### src/rtl/piezo_tone_gen_if.sv
// Keypad-to-piezo signal bundle for piezo_tone_gen.
// OCT exists only when OCTAVE_SHIFT_EN is defined.
interface piezo_tone_gen_if #(
  parameter int unsigned N_KEYS = 8,
  parameter int unsigned IDX_W  = 3
);
  logic [N_KEYS-1:0] KEY;
`ifdef OCTAVE_SHIFT_EN
  logic [1:0]        OCT;
`endif
  logic              PIEZO;
  logic              ACTIVE;
  logic [IDX_W-1:0]  NOTE;

  modport master (
`ifdef OCTAVE_SHIFT_EN
    output OCT,
`endif
    output KEY,
    input  PIEZO, ACTIVE, NOTE
  );

  modport slave (
`ifdef OCTAVE_SHIFT_EN
    input  OCT,
`endif
    input  KEY,
    output PIEZO, ACTIVE, NOTE
  );
endinterface

### src/rtl/piezo_tone_gen.sv
// Keypad piezo tone generator: synchronised keys, highest-index priority, glitch-free
// note changes at half-period boundaries and release sustain. Optional OCTAVE_SHIFT_EN.
//
// state  | meaning
// S_IDLE | silent, PIEZO=0, waiting for a key
// S_PLAY | tone sounding; with no key held this is the sustain phase
module piezo_tone_gen #(
  parameter int unsigned N_KEYS = 8,
  parameter int unsigned IDX_W  = 3,
  parameter int unsigned CNT_W  = 8,
  parameter logic [N_KEYS*CNT_W-1:0] LIMIT_TABLE =
    {8'd190, 8'd169, 8'd151, 8'd142, 8'd127, 8'd113, 8'd100, 8'd95},
  parameter int unsigned HOLD_W   = 16,
  parameter int unsigned MIN_HOLD = 1000
) (
  input logic              CLK,
  input logic              RESETN,
  piezo_tone_gen_if.slave  bus
);

  typedef enum logic {S_IDLE, S_PLAY} state_t;

  localparam logic [HOLD_W-1:0] HOLD_INIT = HOLD_W'(MIN_HOLD);

  state_t            state_q, state_d;
  logic [N_KEYS-1:0] key_s1_q, key_s2_q;
  logic [CNT_W-1:0]  cnt_q, cnt_d, t_q, t_d, t_new, raw;
  logic [IDX_W-1:0]  note_q, note_d, idx, sel;
  logic [HOLD_W-1:0] hold_q, hold_d;
  logic              piezo_q, piezo_d;
  logic              req_valid;
`ifdef OCTAVE_SHIFT_EN
  logic [1:0]        oct_s1_q, oct_s2_q;
  logic [CNT_W:0]    shifted;
`endif

  always_comb begin
    idx = '0;
    for (int i = 0; i < N_KEYS; i++)
      if (key_s2_q[i]) idx = IDX_W'(i);
  end

  assign req_valid = |key_s2_q;
  // Without a key held the current note keeps its table entry (sustain).
  assign sel = req_valid ? idx : note_q;

  always_comb begin
    raw = '0;
    for (int i = 0; i < N_KEYS; i++)
      if (sel == IDX_W'(i)) raw = LIMIT_TABLE[i*CNT_W +: CNT_W];
  end

`ifdef OCTAVE_SHIFT_EN
  always_comb begin
    shifted = ({1'b0, raw} + (CNT_W+1)'(1)) >> oct_s2_q;
    t_new   = (shifted <= (CNT_W+1)'(2)) ? CNT_W'(1) : CNT_W'(shifted - (CNT_W+1)'(1));
  end
`else
  assign t_new = (raw == '0) ? CNT_W'(1) : raw;
`endif

  always_ff @(posedge CLK or negedge RESETN) begin
    if (!RESETN) begin
      state_q  <= S_IDLE;
      key_s1_q <= '0;
      key_s2_q <= '0;
      cnt_q    <= '0;
      t_q      <= '0;
      note_q   <= '0;
      hold_q   <= '0;
      piezo_q  <= 1'b0;
`ifdef OCTAVE_SHIFT_EN
      oct_s1_q <= '0;
      oct_s2_q <= '0;
`endif
    end else begin
      state_q  <= state_d;
      key_s1_q <= bus.KEY;
      key_s2_q <= key_s1_q;
      cnt_q    <= cnt_d;
      t_q      <= t_d;
      note_q   <= note_d;
      hold_q   <= hold_d;
      piezo_q  <= piezo_d;
`ifdef OCTAVE_SHIFT_EN
      oct_s1_q <= bus.OCT;
      oct_s2_q <= oct_s1_q;
`endif
    end
  end

  always_comb begin
    state_d = state_q;
    case (state_q)
      S_IDLE:  if (req_valid) state_d = S_PLAY;
      default: if (!req_valid && hold_q == '0) state_d = S_IDLE;
    endcase
  end

  always_comb begin
    cnt_d   = cnt_q;
    t_d     = t_q;
    note_d  = note_q;
    hold_d  = hold_q;
    piezo_d = piezo_q;
    case (state_q)
      S_IDLE: begin
        cnt_d   = '0;
        piezo_d = 1'b0;
        hold_d  = '0;
        if (req_valid) begin
          note_d = idx;
          t_d    = t_new;
          hold_d = HOLD_INIT;
        end
      end
      default: begin
        if (req_valid)          hold_d = HOLD_INIT;
        else if (hold_q != '0)  hold_d = hold_q - 1'b1;
        if (!req_valid && hold_q == '0) begin
          cnt_d   = '0;
          piezo_d = 1'b0;
        end else if (cnt_q == t_q) begin
          // Pending note/octave changes take effect only here, so no half-period is cut short.
          cnt_d   = '0;
          piezo_d = ~piezo_q;
          note_d  = sel;
          t_d     = t_new;
        end else begin
          cnt_d = cnt_q + 1'b1;
        end
      end
    endcase
  end

  assign bus.PIEZO  = piezo_q;
  assign bus.ACTIVE = (state_q == S_PLAY);
  assign bus.NOTE   = note_q;

endmodule

### src/flat_wrapper.sv
// flat-port wrapper written by rule: the top's interface ports become plain ports
module piezo_tone_gen_flat 
#(
  parameter int unsigned N_KEYS = 8,
  parameter int unsigned IDX_W  = 3,
  parameter int unsigned CNT_W  = 8,
  parameter logic [N_KEYS*CNT_W-1:0] LIMIT_TABLE =
    {8'd190, 8'd169, 8'd151, 8'd142, 8'd127, 8'd113, 8'd100, 8'd95},
  parameter int unsigned HOLD_W   = 16,
  parameter int unsigned MIN_HOLD = 1000
)
  (CLK, RESETN, bus_KEY, bus_PIEZO, bus_ACTIVE, bus_NOTE);
  piezo_tone_gen_if #(.N_KEYS(N_KEYS), .IDX_W(IDX_W)) bus_i ();
  input logic CLK;
  input logic RESETN;
  input wire logic [$bits(bus_i.KEY)-1:0] bus_KEY;
  output wire logic [$bits(bus_i.PIEZO)-1:0] bus_PIEZO;
  output wire logic [$bits(bus_i.ACTIVE)-1:0] bus_ACTIVE;
  output wire logic [$bits(bus_i.NOTE)-1:0] bus_NOTE;
  assign bus_i.KEY = bus_KEY;
  assign bus_PIEZO = bus_i.PIEZO;
  assign bus_ACTIVE = bus_i.ACTIVE;
  assign bus_NOTE = bus_i.NOTE;
  piezo_tone_gen #(.N_KEYS(N_KEYS), .IDX_W(IDX_W), .CNT_W(CNT_W), .LIMIT_TABLE(LIMIT_TABLE), .HOLD_W(HOLD_W), .MIN_HOLD(MIN_HOLD)) u_core (.CLK(CLK), .RESETN(RESETN), .bus(bus_i));
endmodule
### config.mk
export PLATFORM = ihp-sg13g2
export DESIGN_NAME = piezo_tone_gen_flat
export DESIGN_NICKNAME = d
export VERILOG_FILES = /design/src/rtl/piezo_tone_gen_if.sv /design/src/rtl/piezo_tone_gen.sv /design/src/flat_wrapper.sv
export SDC_FILE = /design/constraint.sdc
export NUM_CORES = 1
export LEC_CHECK = 0
export BUFFER_PORTS_ARGS = -buffer_cell sg13g2_buf_2
export CAP_MARGIN = 20
export CORE_UTILIZATION = 53
export DETAILED_ROUTE_END_ITERATION = 8
export PLACE_DENSITY = 0.77
export SLEW_MARGIN = 40
export SYNTH_ARGS = -nofsm -noshare
export SYNTH_HDL_FRONTEND = slang
export SYNTH_SLANG_ARGS = --single-unit
### constraint.sdc
create_clock -name CLK -period 1.65 [get_ports CLK]
set_clock_uncertainty 0.2 [all_clocks]
set_input_delay 0.33 -clock CLK [delete_from_list [all_inputs] [get_ports CLK]]
set_output_delay 0.33 -clock CLK [all_outputs]
set_load 0.05 [all_outputs]
==> summary.txt, run 1 <==
Pwr
  – Sw frac: roughly 18%
  – Peak VDD IR: between 0.003 and 0.004 V
  – Comb power frac: 11.3%
  – Leakage: 0.206 µW
  – Reg power frac: 71.3%
  – Clock power frac: between 10% and 20%
  – Internal: 2230 µW
  – PwrDens: 565 nW/µm²
  – Switching power: 491 µW

Detailed routing
  – DR pass1 iterations: 4
  – Vias: 1,460
  – # DRC: 0
  – Routed len/inst: around 22 µm
  – Final wirelength: 5.71 mm
  – Wire length on Metal2: 3.41 mm
  – Via-to-Cell Ratio: about 5.7
  – Metal3 wire len: 2.24 mm
  – ANT nets after route: 0
  – Initial DRC count: 90
  – Metal4 Wirelength: 59 µm

Floorplanning
  – Overall die width: 124 µm
  – Core area: between 7000 and 8000 µm²
  – Die area: 15,300 µm²
  – Std cell rows: 23
  – IO Pins: 15
  – Die height: 124 µm
  – Initial Utilization: 54.4%
  – Taps Inserted: 0

Yosys
  – Main flop type after synthesis: dfrbpq_1
  – Top cell type's share of synthesized area: 62.5%
  – Syn. warnings: 1
  – Sequential-to-total area share from yosys stat: 62.5%
  – Top-count cell post-synth: dfrbpq_1
  – Largest area contributor in the netlist: dfrbpq_1
  – Synth Register Bits: 53
  – Top cells by area in the synthesized netlist: dfrbpq_1, xor2_1, mux2_1
  – Post-Syn Area: 4150 µm²
  – Commonest cells in the netlist: dfrbpq_1, nor2_1, xor2_1
  – Syn nets: 208
  – Gate Count Post-Synth: 198
  – Netlist cell types: 29
  – Avg Inst Size Synth: approximately 21 µm²

Clocking
  – Inserted Clock Buffers: 9
  – H-tree depth: 3
  – Reg clk slew, reported paths: 0.05 ns
  – Clock latency on the worst-skew pair: 0.24 ns
  – Longest Clk Path Bufs: 2
  – TritonCTS clock tree: done
  – CTS Sinks: 53
  – Root buf cell: buf_4

STA
  – Setup violations, final: 0
  – Final min period: 1.55 ns
  – Max Fclk: 644 MHz
  – Max-fanout violation count: 0
  – Max_slew headroom: a little under nine tenths
  – Final Hold Fails: 0
  – Final slew viol count: 0
  – Tightest Pin Transition: 0.363 ns
  – Final Cycle Share: a little over nine tenths
  – Setup ws final: 0.0983 ns

Worst setup path
  – Critical Path Most Common Cell: nor4_2
  – Slowest CP cell: dfrbpq_1
  – Critical-path cell list: nor4_2 -> nand4_1 -> buf_1 -> nor4_2 -> a21oi_2 -> nor2b_2 -> buf_8 -> mux2_1
  – Delay-heaviest family, CP: simple AND/OR/NAND/NOR gates
  – Crit path buffers/inverters: 2
  – Crit path capture type: register
  – Critical path arrival: 1.47 ns
  – CP peak stage delay: 0.23 ns
  – Required time of the critical path: roughly 1.6 ns
  – Worst setup SP type: register
  – Kind of critical path: register to register
  – Critical Path Fanout Max: 8

Placed design
  – Place WS: 0.102 ns
  – GPL Wtd Cong: about 0.47
  – Placed inst area: 4390 µm²
  – DP Wirelength: 4.07 mm
  – Port Buf Inserts: 14

Final layout
  – Final Cell Area: roughly 4800 µm²
  – Ant. Diodes: 0
  – P&R area growth vs syn: 15.9%
  – Share of post-route cells with drive strength above 1: 13.3%
  – Fin nets: around 270
  – Area of the multi-input gates: 1470 µm²
  – Register Area: 2600 µm²
  – Fillcell total: 377

GRT
  – Pin count of the biggest net entering global routing: 9
  – GR Overflow Total: 0
  – First-pass GRT wire length: approximately 9.5 mm
  – Vias in the first global route: 1,533
  – Gr usage total: approximately 5.6%
  – Initial antenna violation count: 0

Worst hold path
  – Worst hold-check path type: register to register

Outcome
  – Status: complete, no violations

Job
  – MaxCap Viol Count: 0
-- cell usage in the layout, fill, tap and decap left out, drive strengths merged, types with 3 or more instances in the layout --
cell	n
xnor2	9
nand3	4
o21ai	12
buf	46
a21oi	8
nor2b	5
nand2	10
inv	9
xor2	17
nor3	6
dfrbpq	53
nor2	27
mux2	11
nor4	6
dlygate4sd3	15
nand2b	3
or2	7
-- routing by layer --
metal / vias up / global-route usage (%) / share of wire, %
Metal2: 623 / 16.0 / 60
Metal3: 14 / 7.42 / 39
Metal5: - / 0 / 0
Metal4: 0 / 0 / 1.0
Metal1: 823 / - / -
-- power by group through the flow --
stage               Combinational [µW]  Clock [µW]  Sequential [µW]
global route                       347         542             1950
floorplan                          189           0             1970
global placement                   273           0             1960
detailed placement                 284           0             1960
CTS                                308         487             1940
finish                             307         474             1940
-- sequential cells by signal (all words and copies together) (netlist names) --
name and count:
u_core.key_s1_q 8, u_core.bus.NOTE 3, u_core.cnt_q 8, u_core.key_s2_q 8, u_core.t_q 8, u_core.hold_q 16, u_core.bus.ACTIVE 1, u_core.bus.PIEZO 1
-- metrics by stage --
stage          hold WS (ns)  TNS (ns)  total power [µW]  utilization, %  std cells
4_1_cts             0.00605         0              2730            62.7        255
5_1_grt             0.00892   -0.0378              2840            63.0        256
3_3_place_gp        -0.0161         0              2230            57.5        228
3_5_place_dp        -0.0158         0              2240            57.5        228
2_1_floorplan       -0.0164         0              2160               -        198
6_report            0.00361         0              2720            63.0        256
-- kinds of logic after synthesis --
logic type	synth area share (%)
xor+xnor	9.09
buf+inv	2.49
compound gates	5.20
simple gates	15.9
flops	62.5
mux	4.81
-- worst register-to-register path, stage delays in order, from the launching register on --
cell and delay [ns]:
dfrbpq_1 0.23, nor4_2 0.18, nand4_1 0.16, buf_1 0.11, nor4_2 0.16, a21oi_2 0.07
nor2b_2 0.10, buf_8 0.09, mux2_1 0.13
-- final timing paths --
path / startpoint / to / slack, ns / cells after the start
worst min register to register: u_core.key_s1_q[7] / u_core.key_s2_q[7] / 0.004 / 0
worst max-delay path: u_core.hold_q[0] / u_core.t_q[1] / 0.1 / 8
worst min-delay path: u_core.key_s1_q[7] / u_core.key_s2_q[7] / 0.004 / 0
max in group asynchronous: RESETN / u_core.t_q[7] / 0.73 / 3
worst max register to register: u_core.hold_q[0] / u_core.t_q[1] / 0.1 / 8
min in group asynchronous: RESETN / u_core.bus.NOTE[0] / 0.10 / 1
-- what timing repair did --
action,4_1_cts,5_1_grt
setup buffers,0,1
endpoints found under the hold margin,15,0
resized for setup,0,2
endpoints found under the setup margin,0,10
hold buffers,15,0
-- layout make-up --
type | instances | share of cell area [%]
clock buffer | 9 | 2.71
clock inverter | 3 | 0.339
inverter | 6 | 0.679
multi-input combinational | 133 | 30.6
sequential | 53 | 54.0
timing repair buffer | 52 | 11.7
Power figures use the tool's default switching activity.
==> inputs of run 2 (changes only) <==
- ABC_AREA: not set -> 1
==> run 2 against run 1 <==
Effect of this change:
- the flow now finishes with violations (negative hold slack, negative setup slack)
- clock power down 4%
- sequential share of layout area is 3.2 points lower
- combinational power rose by 45%
- first-iteration DRC count down 7.8%
- critical endpoint is now u_core.t_q[0]
- register-to-register slack got worse by 0.17 ns
- highest routed layer unchanged
- clock-buffer cell count unchanged
==> summary.txt, run 2 <==
Outcome
  – Status: finished with violations
  – Failing checks: negative hold slack, negative setup slack

GRT
  – Pin count of the biggest net entering global routing: 9 (unchanged)
  – Gr usage total: 5.71% (+0.15 points)
  – Vias in the first global route: 1,797 (+17%)
  – First-pass GRT wire length: 10.0 mm (+5.4%)
  – Initial antenna violation count: 0 (unchanged)
  – GR Overflow Total: 0 (unchanged)

Detailed routing
  – DR pass1 iterations: 4 (unchanged)
  – ANT nets after route: 0 (unchanged)
  – Initial DRC count: 83 (-7.8%)
  – # DRC: 0 (unchanged)
  – Final wirelength: 5.82 mm (+1.9%)
  – Via-to-Cell Ratio: 5.41 (-5.2%)
  – Routed len/inst: 18.1 µm (-19%)
  – Vias: 1,736 (+19%)

Final layout
  – Area of the multi-input gates: 1500 µm² (+2.0%)
  – Register Area: 2600 µm² (about the same)
  – Largest Register: u_core.hold_q
  – Max FFs per register: 16 (unchanged)
  – Fin nets: 330 (+25%)
  – P&R area growth vs syn: 21.7%
  – Share of post-route cells with drive strength above 1: 18.1% (+4.8 points)
  – Fillcell total: 366 (-2.9%)
  – Leading cell type in the layout, fill and taps excluded: dfrbpq_1
  – Final Util: 66.3% (+3.3 points)
  – Post-route insts no fill: 321 (+25%)
  – Commonest non-fill, non-tap cells in the layout: dfrbpq_1, nand2_1, buf_1
  – Ant. Diodes: 0 (unchanged)

Yosys
  – Simple-gate share of the synthesized area: 23.9% (+8.0 points)
  – Synth Register Bits: 53 (unchanged)
  – Largest family of logic cells by synthesized area: simple AND/OR/NAND/NOR gates
  – Netlist cell types: 22 (-24%)
  – Largest area contributor in the netlist: dfrbpq_1
  – Syn nets: 253 (+22%)
  – Compound-Gate Fraction of Synth Area: 4.75% (-0.45 points)
  – Main flop type after synthesis: dfrbpq_1
  – Avg Inst Size Synth: 17.3 µm² (-17%)
  – Mux contribution to synthesized area: 0% (-4.8 points)
  – Top-count cell post-synth: dfrbpq_1
  – XOR/XNOR Fraction of Synth Area: 4.49% (-4.6 points)
  – Syn. warnings: 1 (unchanged)
  – Top cell type's share of synthesized area: 61.7% (-0.78 points)
  – Sequential-to-total area share from yosys stat: 61.7% (-0.78 points)
  – Top cells by area in the synthesized netlist: dfrbpq_1, nand2_1, nor2_1
  – Commonest cells in the netlist: dfrbpq_1, nand2_1, inv_1
  – Gate Count Post-Synth: 243 (+23%)
  – Post-Syn Area: 4210 µm² (+1.3%)

Worst setup path
  – Critical Path Most Common Cell: nand3_1
  – Slowest CP cell: dfrbpq_2
  – Crit path capture type: register
  – Crit path buffers/inverters: 1 (-1)
  – Critical path arrival: 1.64 ns (+0.17 ns)
  – Kind of critical path: register to register
  – Critical-path cell list: nor2_2 -> nand4_1 -> nor3_2 -> nand3_1 -> nor3_2 -> nand3_1 -> nor2_2 -> nand3_1 -> buf_4 -> nand3_1 -> nand2_1 -> nand2_1
  – Delay-heaviest family, CP: simple AND/OR/NAND/NOR gates
  – CP peak stage delay: 0.19 ns (-0.04 ns)
  – Required time of the critical path: 1.56 ns (about the same)
  – Worst setup SP type: register
  – Critical Path Fanout Max: 8 (unchanged)

Floorplanning
  – Initial Utilization: 54.5% (+0.094 points)
  – Core area: 7720 µm² (+1.1%)
  – Overall die width: 124 µm (+0.45%)
  – Die height: 124 µm (+0.45%)
  – Die area: 15,400 µm² (+0.91%)
  – Taps Inserted: 0 (unchanged)
  – IO Pins: 15 (unchanged)
  – Std cell rows: 23 (unchanged)

STA
  – Max Fclk: 580 MHz (-10%)
  – RSZ-0062 raised after global routing: yes
  – Final Hold Fails: 2 (+2)
  – Tightest Pin Transition: 0.306 ns (-0.0565 ns)
  – Final slew viol count: 0 (unchanged)
  – Max-fanout violation count: 0 (unchanged)
  – Final Cycle Share: 104% (+10 points)
  – Setup violations, final: 34 (+34)
  – Final min period: 1.72 ns (+0.172 ns)
  – Setup ws final: -0.0733 ns (-0.172 ns)
  – Max_slew headroom: 87.8% (+2.3 points)
  – Worst hold slack: -0.00203 ns (-0.00564 ns)

Clocking
  – Longest Clk Path Bufs: 2 (unchanged)
  – Clock latency on the worst-skew pair: 0.23 ns (about the same)
  – Inserted Clock Buffers: 9 (unchanged)
  – CTS Sinks: 53 (unchanged)
  – Root buf cell: buf_4
  – Reg clk slew, reported paths: 0.05 ns (about the same)
  – H-tree depth: 3 (unchanged)
  – TritonCTS clock tree: done

Pwr
  – Sw frac: 19.4% (+1.4 points)
  – Clock power frac: 15.4% (-2.0 points)
  – PwrDens: 577 nW/µm² (+2.1%)
  – Reg power frac: 69.5% (-1.8 points)
  – Peak VDD IR: 0.00394 V (+23%)
  – Comb power frac: 15.1% (+3.8 points)
  – Switching power: 575 µW (+17%)
  – Leakage: 0.194 µW (-5.7%)
  – Internal: 2380 µW (+6.7%)

Placed design
  – DP Wirelength: 4.00 mm (-1.6%)
  – GPL Wtd Cong: 0.473 (-0.23%)
  – Placed insts: 283 (+24%)
  – Port Buf Inserts: 14 (unchanged)

Job
  – MaxCap Viol Count: 0 (unchanged)

Worst hold path
  – Worst hold-check path type: register to register
[run 2: changes by cell type after synthesis, moves of 9 or more]
cell	change
a21oi_1	+10
inv_1	+25
mux2_1	-11
nand2_1	+29
nand4_1	+9
xor2_1	-13
[run 2: repair_timing]
action,4_1_cts,5_1_grt
gates resized for setup,1,18
pin swaps,2,6
endpoints found under the setup margin,28,37
hold buffers,13,0
setup buffers,12,5
hold endpoints to repair,13,0
[run 2: power by group through the flow]
stage          Clock (µW)  Sequential [µW]  Combinational, µW
2_1_floorplan           0             2090                246
3_3_place_gp            0             2070                368
3_5_place_dp            0             2070                379
4_1_cts               476             2050                398
5_1_grt               525             2070                501
6_report              456             2050                445
[run 2: cell type report]
cell class / count / area share [%]
Clock buffer: 9 / 2.55
Clock inverter: 3 / 0.319
Inverter: 32 / 3.54
Multi-Input combinational cell: 154 / 29.3
Sequential cell: 53 / 50.7
Timing Repair Buffer: 70 / 13.5
[run 2: kinds of logic (layout without fill, tap and decap cells)]
kind of cell	Yosys count	after routing
DFF	53	53
xor gates and xnor gates	13	13
AOI/OAI and AO/OA	22	22
and+or+nand+nor	119	119
buffers and inverters	36	114
[run 2: path summary, 6_finish.rpt]
path	cells after the start	slack, ns	end	start
setup reg to reg	12	-0.07	u_core.t_q[0]	u_core.hold_q[0]
max in group asynchronous	3	0.74	u_core.key_s2_q[1]	RESETN
min in group asynchronous	2	0.24	u_core.hold_q[11]	RESETN
setup / recovery	12	-0.07	u_core.t_q[0]	u_core.hold_q[0]
hold / removal	0	-0.002	u_core.key_s2_q[2]	u_core.key_s1_q[2]
hold reg to reg	0	-0.002	u_core.key_s2_q[2]	u_core.key_s1_q[2]
[run 2: metal layers]
layer	up-vias	global-route usage (%)	wire length, µm
Metal1	978	-	-
Metal2	734	14.8	3230
Metal5	-	0	0
Metal4	0	0	112
Metal3	24	8.81	2470
[run 2: metrics by stage]
stage	setup slack (ns)	power [µW]	TNS [ns]	area (µm²)
after floorplan	-0.184	2340	-5.63	4220
after global placement	0.00201	2440	0	4570
after detailed placement	-0.0774	2450	-0.776	4570
after CTS	-0.0461	2930	-0.519	5020
after global routing	-0.212	3100	-5.72	5120
final	-0.0733	2950	-1.52	5120
==> inputs of run 3 (changes only) <==
- CORE_UTILIZATION: 53 -> 51
- HOLD_SLACK_MARGIN: not set -> 0.05
- PLACE_DENSITY: 0.77 -> 0.75
==> run 3 against run 2 <==
Effect of this change:
- the flow finishes with violations (negative setup slack)
- largest cell class unchanged
- die area up 2.8%
- cell count up 1.9%
- design area up 1.8%
- fmax down 3.8%
- critical path depth up 1
- clock-buffer cell count unchanged
- core utilization up 0.12 points
- combinational power up 2%
- clock power up 4%
==> summary.txt, run 3 (synthesized netlist as in run 2, its figures left out) <==
Final layout
  – Ant. Diodes: 0 (unchanged)
  – Commonest non-fill, non-tap cells in the layout: dfrbpq_1, nand2_1, buf_1
  – Largest Register: u_core.hold_q
  – Leading cell type in the layout, fill and taps excluded: dfrbpq_1
  – Fillcell total: 365 (-0.27%)
  – Share of post-route cells with drive strength above 1: 19.3% (+1.2 points)
  – Fin nets: 336 (+1.8%)
  – P&R area growth vs syn: 23.9%
  – Max FFs per register: 16 (unchanged)

Worst setup path
  – Worst setup SP type: register
  – Critical Path Fanout Max: 4 (-4)
  – CP peak stage delay: 0.19 ns (about the same)
  – Crit path buffers/inverters: 2 (+1)
  – Critical-path cell list: nor2_2 -> nand4_1 -> nor3_2 -> nand3_1 -> nor3_2 -> nand3_1 -> buf_2 -> nor3_2 -> nand3_1 -> buf_4 -> nand2_2 -> nand2_1 -> nand2_1
  – Required time of the critical path: 1.57 ns (about the same)
  – Delay-heaviest family, CP: simple AND/OR/NAND/NOR gates
  – Slowest CP cell: dfrbpq_2
  – Crit path capture type: register
  – Slack of the worst reg-to-reg path: -0.14 ns (-0.07 ns)
  – Critical path arrival: 1.71 ns (+0.07 ns)
  – Kind of critical path: register to register

GRT
  – GR Overflow Total: 0 (unchanged)
  – Initial antenna violation count: 0 (unchanged)
  – Vias in the first global route: 1,887 (+5.0%)
  – Pin count of the biggest net entering global routing: 9 (unchanged)
  – First-pass GRT wire length: 10.5 mm (+4.8%)
  – Gr usage total: 5.87% (+0.16 points)

Detailed routing
  – Via-to-Cell Ratio: 5.64 (+4.3%)
  – ANT nets after route: 0 (unchanged)
  – Vias: 1,844 (+6.2%)
  – Final wirelength: 6.66 mm (+15%)
  – # DRC: 0 (unchanged)
  – Routed len/inst: 20.4 µm (+12%)
  – Initial DRC count: 129 (+55%)
  – DR pass1 iterations: 4 (unchanged)

STA
  – RSZ-0062 raised after global routing: yes
  – Final TNS setup: -2.38 ns (-0.862 ns)
  – Setup ws final: -0.142 ns (-0.0689 ns)
  – Final Hold Fails: 0 (-2)
  – Setup violations, final: 34 (unchanged)
  – Final min period: 1.79 ns (+0.0689 ns)
  – Worst hold slack: 0.0909 ns (+0.0930 ns)
  – Max_slew headroom: 89.1% (+1.3 points)
  – Tightest Pin Transition: 0.273 ns (-0.0334 ns)
  – Max-fanout violation count: 0 (unchanged)
  – Final Cycle Share: 109% (+4.2 points)
  – Max Fclk: 558 MHz (-3.8%)
  – Final slew viol count: 0 (unchanged)

Clocking
  – Reg clk slew, reported paths: 0.05 ns (about the same)
  – Root buf cell: buf_4
  – Clock latency on the worst-skew pair: 0.23 ns (about the same)
  – CTS Sinks: 53 (unchanged)
  – Inserted Clock Buffers: 9 (unchanged)
  – H-tree depth: 3 (unchanged)
  – TritonCTS clock tree: done
  – Longest Clk Path Bufs: 2 (unchanged)

Floorplanning
  – Overall die width: 126 µm (+1.4%)
  – Std cell rows: 23 (unchanged)
  – Die area: 15,800 µm² (+2.8%)
  – Core area: 7850 µm² (+1.6%)
  – Initial Utilization: 53.6% (-0.87 points)
  – Taps Inserted: 0 (unchanged)
  – Die height: 126 µm (+1.4%)
  – IO Pins: 15 (unchanged)

Job
  – MaxCap Viol Count: 0 (unchanged)

Outcome
  – Failing checks: negative setup slack
  – Status: finished with violations

Placed design
  – GPL Wtd Cong: 0.473 (about the same)
  – DP Wirelength: 4.26 mm (+6.3%)
  – Port Buf Inserts: 14 (unchanged)

Pwr
  – Peak VDD IR: 0.00678 V (+72%)
  – PwrDens: 573 nW/µm² (-0.77%)
  – Leakage: 0.199 µW (+2.6%)
  – Total Power: 2980 µW (+1.0%)

Worst hold path
  – Worst hold-check path type: input port to asynchronous set/reset pin
==> run 3: cell types whose count changed in the layout (fill, tap and decap cells not counted), moves of 3 or more <==
cell,before,now
dlygate4sd3_1,13,16
buf_2,16,20
nor2_1,22,25
nor2_2,9,6
==> run 3: power breakdown <==
| part | internal [µW] | switching (µW) |
|---|---|---|
| Sequential | 1960 | 99.7 |
| Clock | 207 | 266 |
| Combinational | 216 | 240 |
| Total | 2380 | 606 |
==> run 3: final timing paths <==
check                                 start            endpoint  cells past startpoint
setup / recovery           u_core.hold_q[0]  u_core.bus.NOTE[1]                     13
hold / removal                       RESETN  u_core.key_s2_q[7]                      1
setup reg to reg           u_core.hold_q[0]  u_core.bus.NOTE[1]                     13
hold reg to reg               u_core.t_q[2]       u_core.t_q[2]                      2
max in group asynchronous            RESETN   u_core.bus.ACTIVE                      3
min in group CLK              u_core.t_q[2]       u_core.t_q[2]                      2
==> run 3: what timing repair did <==
action	in CTS	in global routing
setup buffers	10	6
endpoints found under the hold margin	16	0
pin swaps	1	3
setup endpoints to repair	14	37
gates resized for setup	1	24
hold buffers	16	0
cloned	0	0
==> run 3: stage by stage <==
stage	utilization (%)	setup WS [ns]	cells	cell area (µm²)
after global placement	58.5	0.0173	286	4590
after detailed placement	58.5	-0.0251	286	4590
after floorplan	-	-0.184	243	4220
after CTS	64.6	-0.0297	324	5070
after global routing	66.4	-0.247	327	5210
final	66.4	-0.142	327	5210
==> run 3: worst register-to-register path: stages (launching register included) <==
cell and delay (ns):
dfrbpq_2 0.19, nor2_2 0.06, nand4_1 0.14, nor3_2 0.11
nand3_1 0.13, nor3_2 0.11, nand3_1 0.15, buf_2 0.12
nor3_2 0.09, nand3_1 0.11, buf_4 0.12, nand2_2 0.05
nand2_1 0.06, nand2_1 0.03
==> run 3: area by class of cell <==
type,count,area (µm²),share of cell area (%)
Timing Repair Buffer,76,780,15.0
Clock inverter,3,16.3,0.313
Sequential cell,53,2600,49.8
Multi-Input combinational cell,154,1500,28.8
Clock buffer,9,131,2.51
Inverter,32,187,3.59
==> run 3: routing by layer <==
metal / part of all wire, % / GRT usage (%) / routed length (µm)
Metal2: 58 / 15.9 / 3890
Metal3: 39 / 8.52 / 2590
Metal4: 2.4 / 0 / 163
Metal5: 0.23 / 0 / 15
